--- src/rtl/clock_pkg.sv ---
// rtl/clock_pkg.sv - Shared BCD digit limits and types for the clock datapath.
package clock_pkg;
    localparam int         BCD_W            = 4;
    localparam logic [3:0] UNITS_MAX        = 4'd9;
    localparam logic [3:0] TENS60_MAX       = 4'd5;
    localparam logic [3:0] HOUR_TENS_MAX    = 4'd2;
    localparam logic [3:0] HOUR23_UNITS_MAX = 4'd3;

    typedef logic [BCD_W-1:0] bcd_t;
endpackage

--- src/rtl/bcd60_counter.sv ---
// rtl/bcd60_counter.sv - Two-digit BCD 00..59 counter with combinational wrap carry.
module bcd60_counter
    import clock_pkg::*;
(
    input  logic clk,
    input  logic rst_n,
    input  logic clear,
    input  logic inc,
    output bcd_t tens,
    output bcd_t units,
    output logic carry
);
    bcd_t tens_q, tens_d;
    bcd_t units_q, units_d;
    logic at_max;

    assign at_max = (tens_q == TENS60_MAX) && (units_q == UNITS_MAX);
    assign carry  = inc && at_max;
    assign tens   = tens_q;
    assign units  = units_q;

    always_comb begin
        tens_d  = tens_q;
        units_d = units_q;
        if (clear) begin
            tens_d  = '0;
            units_d = '0;
        end else if (inc) begin
            if (units_q == UNITS_MAX) begin
                units_d = '0;
                tens_d  = (tens_q == TENS60_MAX) ? '0 : tens_q + 4'd1;
            end else begin
                units_d = units_q + 4'd1;
            end
        end
    end

    always_ff @(posedge clk or negedge rst_n) begin
        if (!rst_n) begin
            tens_q  <= '0;
            units_q <= '0;
        end else begin
            tens_q  <= tens_d;
            units_q <= units_d;
        end
    end
endmodule

--- src/rtl/min_sec_counter.sv ---
// rtl/min_sec_counter.sv - 1 s prescaler, BCD seconds/minutes and hour-advance pulse.
module min_sec_counter
    import clock_pkg::*;
#(
    parameter int TICK_DIV = 50000000
) (
    input  logic clk,
    input  logic rst_n,
    input  logic clear,
    input  logic en,
    input  logic adj_min,
    input  logic adj_hour,
    output bcd_t sec_h,
    output bcd_t sec_l,
    output bcd_t min_h,
    output bcd_t min_l,
    output logic add_hour_l,
    output logic sec_tick
);
    localparam int            PW         = $clog2(TICK_DIV);
    localparam logic [PW-1:0] PRESC_LAST = PW'(TICK_DIV - 1);

    logic [PW-1:0] presc_q, presc_d;
    logic          sec_tick_q, sec_tick_d;
    logic          add_hour_q, add_hour_d;
    logic          tick;
    logic          sec_carry, min_carry, min_inc, hour_req;

    assign tick = en && (presc_q == PRESC_LAST);

    bcd60_counter u_sec (
        .clk   (clk),
        .rst_n (rst_n),
        .clear (clear),
        .inc   (tick),
        .tens  (sec_h),
        .units (sec_l),
        .carry (sec_carry)
    );

    // Seconds carry and manual adjust merge into one increment, so a coincidence yields +1.
    assign min_inc  = sec_carry || adj_min;
    assign hour_req = sec_carry && min_carry;

    bcd60_counter u_min (
        .clk   (clk),
        .rst_n (rst_n),
        .clear (clear),
        .inc   (min_inc),
        .tens  (min_h),
        .units (min_l),
        .carry (min_carry)
    );

    always_comb begin
        presc_d    = presc_q;
        sec_tick_d = 1'b0;
        add_hour_d = 1'b0;
        if (clear) begin
            presc_d = '0;
        end else begin
            if (en) begin
                presc_d = tick ? '0 : presc_q + PW'(1);
            end
            sec_tick_d = tick;
            add_hour_d = hour_req || adj_hour;
        end
    end

    always_ff @(posedge clk or negedge rst_n) begin
        if (!rst_n) begin
            presc_q    <= '0;
            sec_tick_q <= 1'b0;
            add_hour_q <= 1'b0;
        end else begin
            presc_q    <= presc_d;
            sec_tick_q <= sec_tick_d;
            add_hour_q <= add_hour_d;
        end
    end

    assign sec_tick   = sec_tick_q;
    assign add_hour_l = add_hour_q;
endmodule

--- config.mk ---
export PLATFORM = asap7
export DESIGN_NAME = min_sec_counter
export DESIGN_NICKNAME = d
export VERILOG_FILES = /design/src/rtl/clock_pkg.sv /design/src/rtl/bcd60_counter.sv /design/src/rtl/min_sec_counter.sv
export SDC_FILE = /design/constraint.sdc
export NUM_CORES = 1
export LEC_CHECK = 0
export BUFFER_PORTS_ARGS = -buffer_cell BUFx2_ASAP7_75t_R
export CAP_MARGIN = 20
export CORE_MARGIN = 1
export CORE_UTILIZATION = 53
export CORNER = TC
export DETAILED_ROUTE_END_ITERATION = 6
export PLACE_DENSITY = 0.74
export SLEW_MARGIN = 20
export SYNTH_ARGS = -nofsm -noshare
export SYNTH_HDL_FRONTEND = slang
export SYNTH_HIERARCHICAL = 1
export SYNTH_MINIMUM_KEEP_SIZE = 0
export SYNTH_SLANG_ARGS = --single-unit
--- constraint.sdc ---
# times in ps, capacitances in fF
create_clock -name clk -period 720 [get_ports clk]
set_input_delay 144 -clock clk [delete_from_list [all_inputs] [get_ports clk]]
set_output_delay 144 -clock clk [all_outputs]
set_load 5 [all_outputs]
==> summary.md, run 1 <==
| Metric | Value |
|---|---|
| Cell count after placement | `370` |
| Post-DP Area | `41.4 um^2` |
| Ports | `24` |
| Reg-to-Reg End | `add_hour_l` |
| Largest net degree at the start of global routing | `45` |
| Post-CTS resize count | `0` |
| CP Launch Point | `en` |
| DR pass1 iterations | `4` |
| PD cells | `1970 nW/um^2` |
| Worst reg2reg path startpoint | `presc_q[7]` |
| Crit path launch type | `primary input` |
| WS Path Type | `in2reg` |
| Clock-pin slew of the registers on the worst-case setup and hold paths | `40 ps` |
| # hold bufs at CTS | `0` |
| HPWL after DPL | `459 um` |
| Clock Path Buffers | `2` |
| Flop-to-flop setup slack | `141 ps` |
| Final global-route overflow total | `0` |
| Root Driver | `BUFx2` |
| Leak | `29.5 nW` |
| Final min period | `594 ps` |
| Slew headroom | `40.8%` |
| Crit end category | `flip-flop` |
| Setup violators final | `0` |
| Area Growth Syn to Fin | `13.0%` |
| Starting density of the core | `55.1%` |
| Total CTS buffers | `5` |
| Final Util | `62.2%` |
| Fmax | `1680 MHz` |
| Worst-case reg-to-reg path depth | `14` |
| Fraction of layout cells with a size suffix above 1 | `30.0%` |
| ANT nets after route | `0` |
| Vias in the first global route | `2240` |
| Vias | `2546` |
| 1st-iter DRT viols | `44` |
| Post-Syn Instances | `256` |
| Gr usage total | `7.08%` |
| Inserted Diodes | `0` |
| Mean Syn Cell Area | `0.145 um^2` |
| Cell Rows | `30` |
| Outcome | `complete, no violations` |
| Final nets | `323` |
| Crit path capture | `add_hour_l` |
| Sequential fraction of the synthesis area | `45.0%` |
| Post-route cell area | `41.9 um^2` |
| Hold_ws | `68.8 ps` |
| Worst Path Max Fanout | `6` |
| First-pass GRT wire length | `1000 um` |
| Yosys warnings | `34` |
| Final non-filler cell total | `377` |
| Clock Skew | `6.75 ps` |
| Worst vdd ir | `0.000660 V` |
| Register bit total from synthesis | `44` |
| Fin. max-slew vios | `0` |
| Routed Wire Length | `622 um` |
| WP data required | `758 ps` |
| Clock sinks | `44` |
| Port bufs | `23` |
| Worst min path class | `reg2reg` |
| Wire length per cell | `1.65 um` |
| CTS tree | `built` |
| Gpl congestion | `0.564` |
| Worst-Margin Slew | `189 ps` |
| Core area | `67.4 um^2` |
| Area of the mapped netlist | `37.1 um^2` |
| Worst skew pair latency | `56 ps` |
| CP arrival | `632 ps` |
| Maxcap violations | `0` |
| DIE WIDTH | `10.4 um` |
| H-tree depth | `2` |
| RSZ-0062 raised after global routing | `false` |
| Number of remaining DRC errors | `0` |
| Setup bufs post-CTS | `0` |
| Die Area | `107 um^2` |
| Final period util | `82.6%` |
| DR vias/cell | `6.75` |
| Setup_tns | `0 ps` |
| Yosys cell types | `29` |
| Chip height | `10.4 um` |
| Final-report hold violation count | `0` |
==> final cells by class <==
type                       count  area, um^2
fill                         379        25.5
multi-input combinational    172        18.0
sequential                    44        16.7
tie                           44        1.92
timing repair buffer          24        1.76
tap                           60        1.75
inverter                      26        1.25
clock buffer                   5       0.365
clock inverter                 2       0.146
==> per-stage QoR <==
| stage | total power, mW | setup WS (ps) |
|---|---|---|
| 6_report | 0.0824 | 126 |
| 5_1_grt | 0.0855 | 119 |
| 4_1_cts | 0.0831 | 131 |
| 3_5_place_dp | 0.0523 | 71.3 |
| 3_3_place_gp | 0.0523 | 76.0 |
| 2_1_floorplan | 0.0492 | 105 |
==> registers in the layout, summed over array words and instances (netlist names) <==
name / count
add_hour_l: 1
presc_q: 26
sec_tick: 1
u_min/tens: 4
u_min/units: 4
u_sec/tens: 4
u_sec/units: 4
==> worst max-delay path, stage by stage <==
cell and delay (ps):
BUFx2 23, AND4x1 33, AND4x1 34, AND4x1 37
INVx1 18, OR5x1 70, NOR2x1 23, AND4x1 38
OR2x2 28, INVx1 16, OR5x1 69, NOR2x1 23
AND4x1 33, AO21x1 19, AND2x2 19
==> cell families after synthesis <==
family,after synthesis,share of synthesized area (%)
AO/OA/AOI/OAI,34,10.1
XOR/XNOR,18,7.78
AND/OR/NAND/NOR,120,30.7
buffers and inverters,37,6.09
other,3,0.354
flip-flops,44,45.0
==> cells in the mapped netlist <==
cell type    instances  area [um^2]
AND2x2              23         2.01
AND3x1              14         1.22
AND4x1               6        0.612
AND4x2               2        0.233
AND5x1               1        0.117
AO21x1               8        0.700
AO32x1               2        0.233
AOI21x1              4        0.467
BUFx2                5        0.365
BUFx3                4        0.350
BUFx6f               2        0.292
DFFASRHQNx1         44         16.7
INVx1               22        0.962
INVx2                2        0.117
INVx4                2        0.175
NAND2x1              6        0.525
NOR2x1              10        0.875
NOR3x1               2        0.321
OA211x2              7        0.816
OA21x2               1        0.102
OAI21x1             11         1.28
OAI22x1              1        0.146
OR2x2                9        0.787
OR3x1               18         1.57
OR4x1               19         1.94
OR5x1               10         1.17
TIEHIx1              3        0.131
XNOR2x2              4        0.642
XOR2x2              14         2.25
==> metal layers <==
| layer | wire length [um] | track usage, % |
|---|---|---|
| M2 | 237 | 15.5 |
| M3 | 314 | 14.5 |
| M4 | 57 | 2.71 |
| M5 | 12 | 1.82 |
| M6 | 0 | 0 |
| M7 | 0 | 0 |
==> how the worst min path moves through the flow <==
stage / startpoint / to / slack (ps) / depth (start not counted)
finish: presc_q[6] / presc_q[6] / 69 / 2
global route: presc_q[6] / presc_q[6] / 72 / 2
CTS: presc_q[6] / presc_q[6] / 70 / 2
detailed placement: presc_q[6] / presc_q[6] / 72 / 2
global placement: presc_q[6] / presc_q[6] / 71 / 2
floorplan: presc_q[6] / presc_q[6] / 69 / 2
==> power breakdown <==
group	switching [mW]	total [mW]	internal [mW]
combinational	0.00691	0.00970	0.00276
clock	0.0233	0.0316	0.00830
sequential	0.000824	0.0411	0.0403
==> cells in the final DEF, fill, tap and decap left out, types with 9 or more instances in the layout <==
cell / count
DFFASRHQNx1: 44
OAI21x1: 11
TIEHIx1: 44
BUFx2: 28
OR3x1: 18
XOR2x2: 14
INVx1: 22
OR4x1: 19
AND2x2: 23
NOR2x1: 10
OR2x2: 9
AND3x1: 14
OR5x1: 10
Power figures use the tool's default switching activity.
==> inputs of run 2 (changes only) <==
==> constraint.sdc (replaced) <==
# times in ps, capacitances in fF
create_clock -name clk -period 600 [get_ports clk]
set_input_delay 120 -clock clk [delete_from_list [all_inputs] [get_ports clk]]
set_output_delay 120 -clock clk [all_outputs]
set_load 5 [all_outputs]
==> summary.md, run 2 (synthesis results as in run 1) <==
| Metric | Value |
|---|---|
| Crit path launch type | `flip-flop` |
| Worst min path class | `reg2reg` |
| Final nets | `327 (+1.2%)` |
| Outcome | `complete, no violations` |
| HPWL after DPL | `453 um (-1.2%)` |
| Gpl congestion | `0.584 (+3.5%)` |
| Worst-Margin Slew | `194 ps (+4.24 ps)` |
| Setup_tns | `0 ps (unchanged)` |
| Clock Power Share | `38.7% (+0.4 points)` |
| DR vias/cell | `6.71 (-0.66%)` |
| CTS tree | `built` |
| Crit end category | `flip-flop` |
| Maxcap violations | `0 (unchanged)` |
| Hold_ws | `70.2 ps (+1.36 ps)` |
| CP arrival | `574 ps (-59 ps)` |
| Starting density of the core | `55.1% (unchanged)` |
| Final-report hold violation count | `0 (unchanged)` |
| H-tree depth | `2 (unchanged)` |
| Setup violators final | `0 (unchanged)` |
| Port bufs | `23 (unchanged)` |
| Most frequent cells in the layout | `DFFASRHQNx1, TIEHIx1, BUFx2` |
| Vias in the first global route | `2302 (+2.8%)` |
| PD cells | `2360 nW/um^2 (+20%)` |
| M2 WL | `246 um (+3.8%)` |
| # hold bufs at CTS | `0 (unchanged)` |
| First-pass GRT wire length | `1050 um (+5.1%)` |
| Setup bufs post-CTS | `0 (unchanged)` |
| Clock sinks | `44 (unchanged)` |
| Routed Wire Length | `634 um (+1.9%)` |
| Die Area | `107 um^2 (unchanged)` |
| Hold depth | `2 (unchanged)` |
| Vias | `2556 (+0.39%)` |
| P_int | `61.8 uW (+20%)` |
| Max FFs per register | `26 (unchanged)` |
| DIE WIDTH | `10.4 um (unchanged)` |
| Final global-route overflow total | `0 (unchanged)` |
| Worst-case reg-to-reg path depth | `14 (unchanged)` |
| M4 WL post-DR | `51 um (-11%)` |
| Clock Path Buffers | `2 (unchanged)` |
| Slew headroom | `39.5% (-1.3 points)` |
| Comb pwr share | `11.9% (about the same)` |
| Total CTS buffers | `5 (unchanged)` |
| Worst vdd ir | `0.00106 V (+61%)` |
| Switching share of total power | `38.1% (+0.42 points)` |
| Worst Path Max Fanout | `7 (+1)` |
| Core area | `67.4 um^2 (unchanged)` |
| Root Driver | `BUFx2` |
| Final min period | `532 ps` |
| ANT nets after route | `0 (unchanged)` |
| WP data required | `641 ps (-117 ps)` |
| P_sw | `38.0 uW (+22%)` |
| Top reg by flops | `presc_q` |
| 1st-iter DRT viols | `38 (-14%)` |
| Area Growth Syn to Fin | `13.9%` |
| Fraction of layout cells with a size suffix above 1 | `30.8% (+0.87 points)` |
| Leak | `30.3 nW (+2.5%)` |
| Chip height | `10.4 um (unchanged)` |
| Clock-pin slew of the registers on the worst-case setup and hold paths | `42 ps (+2 ps)` |
| Ports | `24 (unchanged)` |
| Sequential share of power | `49.4% (-0.5 points)` |
| WS Path Type | `reg2reg` |
| DR pass1 iterations | `4 (unchanged)` |
| Cell Rows | `30 (unchanged)` |
| Fmax | `1880 MHz` |
| RSZ-0062 raised after global routing | `false` |
| DR WL M3 | `322 um (+2.5%)` |
| Fin. max-slew vios | `0 (unchanged)` |
| Clock Skew | `7.14 ps (+0.394 ps)` |
| Inserted Diodes | `0 (unchanged)` |
| Largest net degree at the start of global routing | `45 (unchanged)` |
| Number of remaining DRC errors | `0 (unchanged)` |
| Final period util | `88.7%` |
| Gr usage total | `7.44% (+0.36 points)` |
| Wire length per cell | `1.66 um (+0.86%)` |
| Worst skew pair latency | `57 ps (about the same)` |
| Post-CTS resize count | `0 (unchanged)` |
run 2: cell count changes in the layout (fill, tap and decap cells not counted):
| cell | previous run | this run |
|---|---|---|
| BUFx3 | 1 | 5 |
run 2: area by class of cell:
cell class / count / area (um^2)
clock inverters: 2 / 0.146
tie cells: 44 / 1.92
flip-flops and latches: 44 / 16.7
repair buffers: 28 / 2.11
fillers: 382 / 25.1
clock buffers: 5 / 0.365
multi-input cells: 172 / 18.0
inverters: 26 / 1.25
well taps: 60 / 1.75
run 2: power by group through the flow:
stage	clock [mW]	combinational, mW	sequential [mW]
2_1_floorplan	0	0.00790	0.0511
3_3_place_gp	0	0.0117	0.0512
3_5_place_dp	0	0.0118	0.0512
4_1_cts	0.0389	0.0118	0.0493
5_1_grt	0.0412	0.0127	0.0493
6_report	0.0386	0.0119	0.0493
run 2: path summary, 6_finish.rpt:
path / start / end / slack (ps)
max reg2reg: presc_q[9] / add_hour_l / 68
min: presc_q[6] / presc_q[6] / 70
max: presc_q[9] / add_hour_l / 68
max in group asynchronous: rst_n / presc_q[13] / 463
min in group asynchronous: rst_n / u_min/tens[3] / 92
min reg2reg: presc_q[6] / presc_q[6] / 70
run 2: layer usage:
metal / global-route usage, % / vias to the layer above / share of wire [%]
M1: - / 979 / -
M2: 17.0 / 1436 / 39
M3: 14.9 / 125 / 51
M4: 2.57 / 16 / 8.0
M5: 1.93 / 0 / 2.2
M6: 0 / 0 / 0
M7: 0 / - / 0
run 2: critical path, stage by stage (launching register included):
cell and delay [ps]:
DFFASRHQNx1 88, AND4x1 39, AND4x1 36, AND4x1 38, INVx1 18, OR5x1 55
NOR2x1 19, AND4x1 37, OR2x2 28, INVx1 16, OR5x1 55, NOR2x1 18
AND4x1 32, AO21x1 19, AND2x2 19
run 2: metrics by stage:
stage | instance area, um^2 | instances | total power [mW] | setup slack, ps | util, %
5_1_grt | 42.3 | 381 | 0.103 | 53.0 | 62.7
3_5_place_dp | 41.7 | 374 | 0.0630 | 23.7 | 62.0
6_report | 42.3 | 381 | 0.0998 | 67.5 | 62.7
4_1_cts | 42.3 | 381 | 0.100 | 66.3 | 62.7
3_3_place_gp | 41.7 | 374 | 0.0629 | 26.2 | 62.0
2_1_floorplan | 38.9 | 297 | 0.0590 | 8.52 | -
==> inputs of run 3 (changes only) <==
--- a/config.mk
+++ b/config.mk
@@ -12,6 +12,7 @@
 export CORNER = TC
 export DETAILED_ROUTE_END_ITERATION = 6
 export PLACE_DENSITY = 0.74
+export REMOVE_ABC_BUFFERS = 1
 export SLEW_MARGIN = 20
 export SYNTH_ARGS = -nofsm -noshare
 export SYNTH_HDL_FRONTEND = slang
==> summary.md, run 3 (synthesis results as in run 1) <==
| Metric | Value |
|---|---|
| Outcome | `complete, no violations` |
| Worst min path class | `reg2reg` |
| Starting density of the core | `55.1% (unchanged)` |
| Vias | `2585 (+1.1%)` |
| Top reg by flops | `presc_q` |
| Gpl congestion | `0.591 (+1.3%)` |
| Hold depth | `2 (unchanged)` |
| Final Util | `63.0% (+0.28 points)` |
| Vias in the first global route | `2395 (+4.0%)` |
| Flop-to-flop setup slack | `63 ps (-4 ps)` |
| DR vias/cell | `6.78 (+1.1%)` |
| Die Area | `107 um^2 (unchanged)` |
| Routed Wire Length | `628 um (-0.95%)` |
| HPWL after DPL | `457 um (+0.82%)` |
| Fraction of layout cells with a size suffix above 1 | `30.8% (unchanged)` |
| Worst reg2reg path startpoint | `presc_q[7]` |
| Clock sinks | `44 (unchanged)` |
| Clock Skew | `7.38 ps (+0.237 ps)` |
| Final global-route overflow total | `0 (unchanged)` |
| Reg-to-Reg End | `add_hour_l` |
| Most frequent cells in the layout | `DFFASRHQNx1, TIEHIx1, BUFx2` |
| Total CTS buffers | `5 (unchanged)` |
| Area Growth Syn to Fin | `14.4%` |
| Post-route cell area | `42.4 um^2 (+0.45%)` |
| Tot Pwr | `110 uW (+10%)` |
| Final period util | `89.5% (+0.73 points)` |
| H-tree depth | `2 (unchanged)` |
| Number of remaining DRC errors | `0 (unchanged)` |
| Fin. max-slew vios | `0 (unchanged)` |
| Inserted Diodes | `0 (unchanged)` |
| 1st-iter DRT viols | `99 (+160%)` |
| Maxcap violations | `0 (unchanged)` |
| Cell Rows | `30 (unchanged)` |
| Final non-filler cell total | `381 (unchanged)` |
| Min-delay src | `presc_q[6]` |
| Setup ws final | `63.1 ps (-4.40 ps)` |
| Final min period | `537 ps (+4.40 ps)` |
| Gr usage total | `7.55% (+0.11 points)` |
| Worst-case reg-to-reg path depth | `14 (unchanged)` |
| Post-CTS resize count | `0 (unchanged)` |
| Crit path launch type | `flip-flop` |
| DR pass1 iterations | `4 (unchanged)` |
| Worst Path Max Fanout | `9 (+2)` |
| Fmax | `1860 MHz (-0.82%)` |
| First-pass GRT wire length | `1080 um (+2.6%)` |
| DIE WIDTH | `10.4 um (unchanged)` |
| ANT nets after route | `0 (unchanged)` |
| Ports | `24 (unchanged)` |
| Setup violators final | `0 (unchanged)` |
| Final nets | `326 (-0.31%)` |
| Clock-pin slew of the registers on the worst-case setup and hold paths | `43 ps (about the same)` |
| RSZ-0062 raised after global routing | `false` |
| Worst vdd ir | `0.000749 V (-29%)` |
| WP data required | `642 ps (about the same)` |
| Core area | `67.4 um^2 (unchanged)` |
| Worst skew pair latency | `58 ps (about the same)` |
| Post-place setup slack | `25.7 ps (+2.00 ps)` |
| Setup_tns | `0 ps (unchanged)` |
| Hold_ws | `69.4 ps (-0.791 ps)` |
| Root Driver | `BUFx2` |
| Hold worst-path end | `presc_q[6]` |
| Setup bufs post-CTS | `0 (unchanged)` |
| Max FFs per register | `26 (unchanged)` |
| Crit end category | `flip-flop` |
| CP arrival | `579 ps (+5 ps)` |
| CTS tree | `built` |
| Final-report hold violation count | `0 (unchanged)` |
| Largest net degree at the start of global routing | `45 (unchanged)` |
| PD cells | `2590 nW/um^2 (+9.5%)` |
| Slew headroom | `40.6% (+1.2 points)` |
| Clock Path Buffers | `2 (unchanged)` |
| # hold bufs at CTS | `0 (unchanged)` |
| WS Path Type | `reg2reg` |
| Wire length per cell | `1.65 um (-0.95%)` |
| Port bufs | `23 (unchanged)` |
| Leak | `30.5 nW (+0.63%)` |
| Worst-Margin Slew | `190 ps (-3.72 ps)` |
| Chip height | `10.4 um (unchanged)` |
| Cell count after placement | `373 (-0.27%)` |
| Post-DP Area | `41.7 um^2 (-0.21%)` |
==> run 3: area by class of cell <==
type                       instances  area (um^2)
clock buffer                       7        0.714
tap                               60         1.75
multi-input combinational        172         18.0
tie                               44         1.92
fill                             379         24.9
inverter                          26         1.25
sequential                        44         16.7
timing repair buffer              27         2.03
clock inverter                     1       0.0729
==> run 3: worst max path at each step <==
stage	start	endpoint	slack [ps]
final	presc_q[7]	add_hour_l	63
after global routing	presc_q[7]	add_hour_l	39
after CTS	presc_q[7]	add_hour_l	64
after detailed placement	en	add_hour_l	26
after global placement	en	add_hour_l	28
after floorplan	en	add_hour_l	3
==> run 3: per-layer routing <==
layer | GRT usage (%) | routed length [um] | vias up
M7 | 0 | 0 | -
M6 | 0 | 0 | 0
M5 | 1.93 | 15 | 0
M4 | 2.19 | 51 | 25
M3 | 15.1 | 314 | 144
M2 | 17.6 | 246 | 1438
M1 | - | - | 978
==> run 3: power breakdown <==
group          internal, mW  switching, mW
Combinational       0.00344        0.00825
Clock                0.0203         0.0283
Sequential           0.0483       0.000997
==> run 3: worst max-delay path: stages (launching register included) <==
cell and delay [ps]:
DFFASRHQNx1 93, AND4x1 37, AND4x1 34, AND4x1 37, INVx1 20, OR5x1 55
NOR2x1 18, AND4x1 36, OR2x2 27, INVx1 16, OR5x1 55, NOR2x1 19
AND4x1 34, AO21x1 19, AND2x2 19
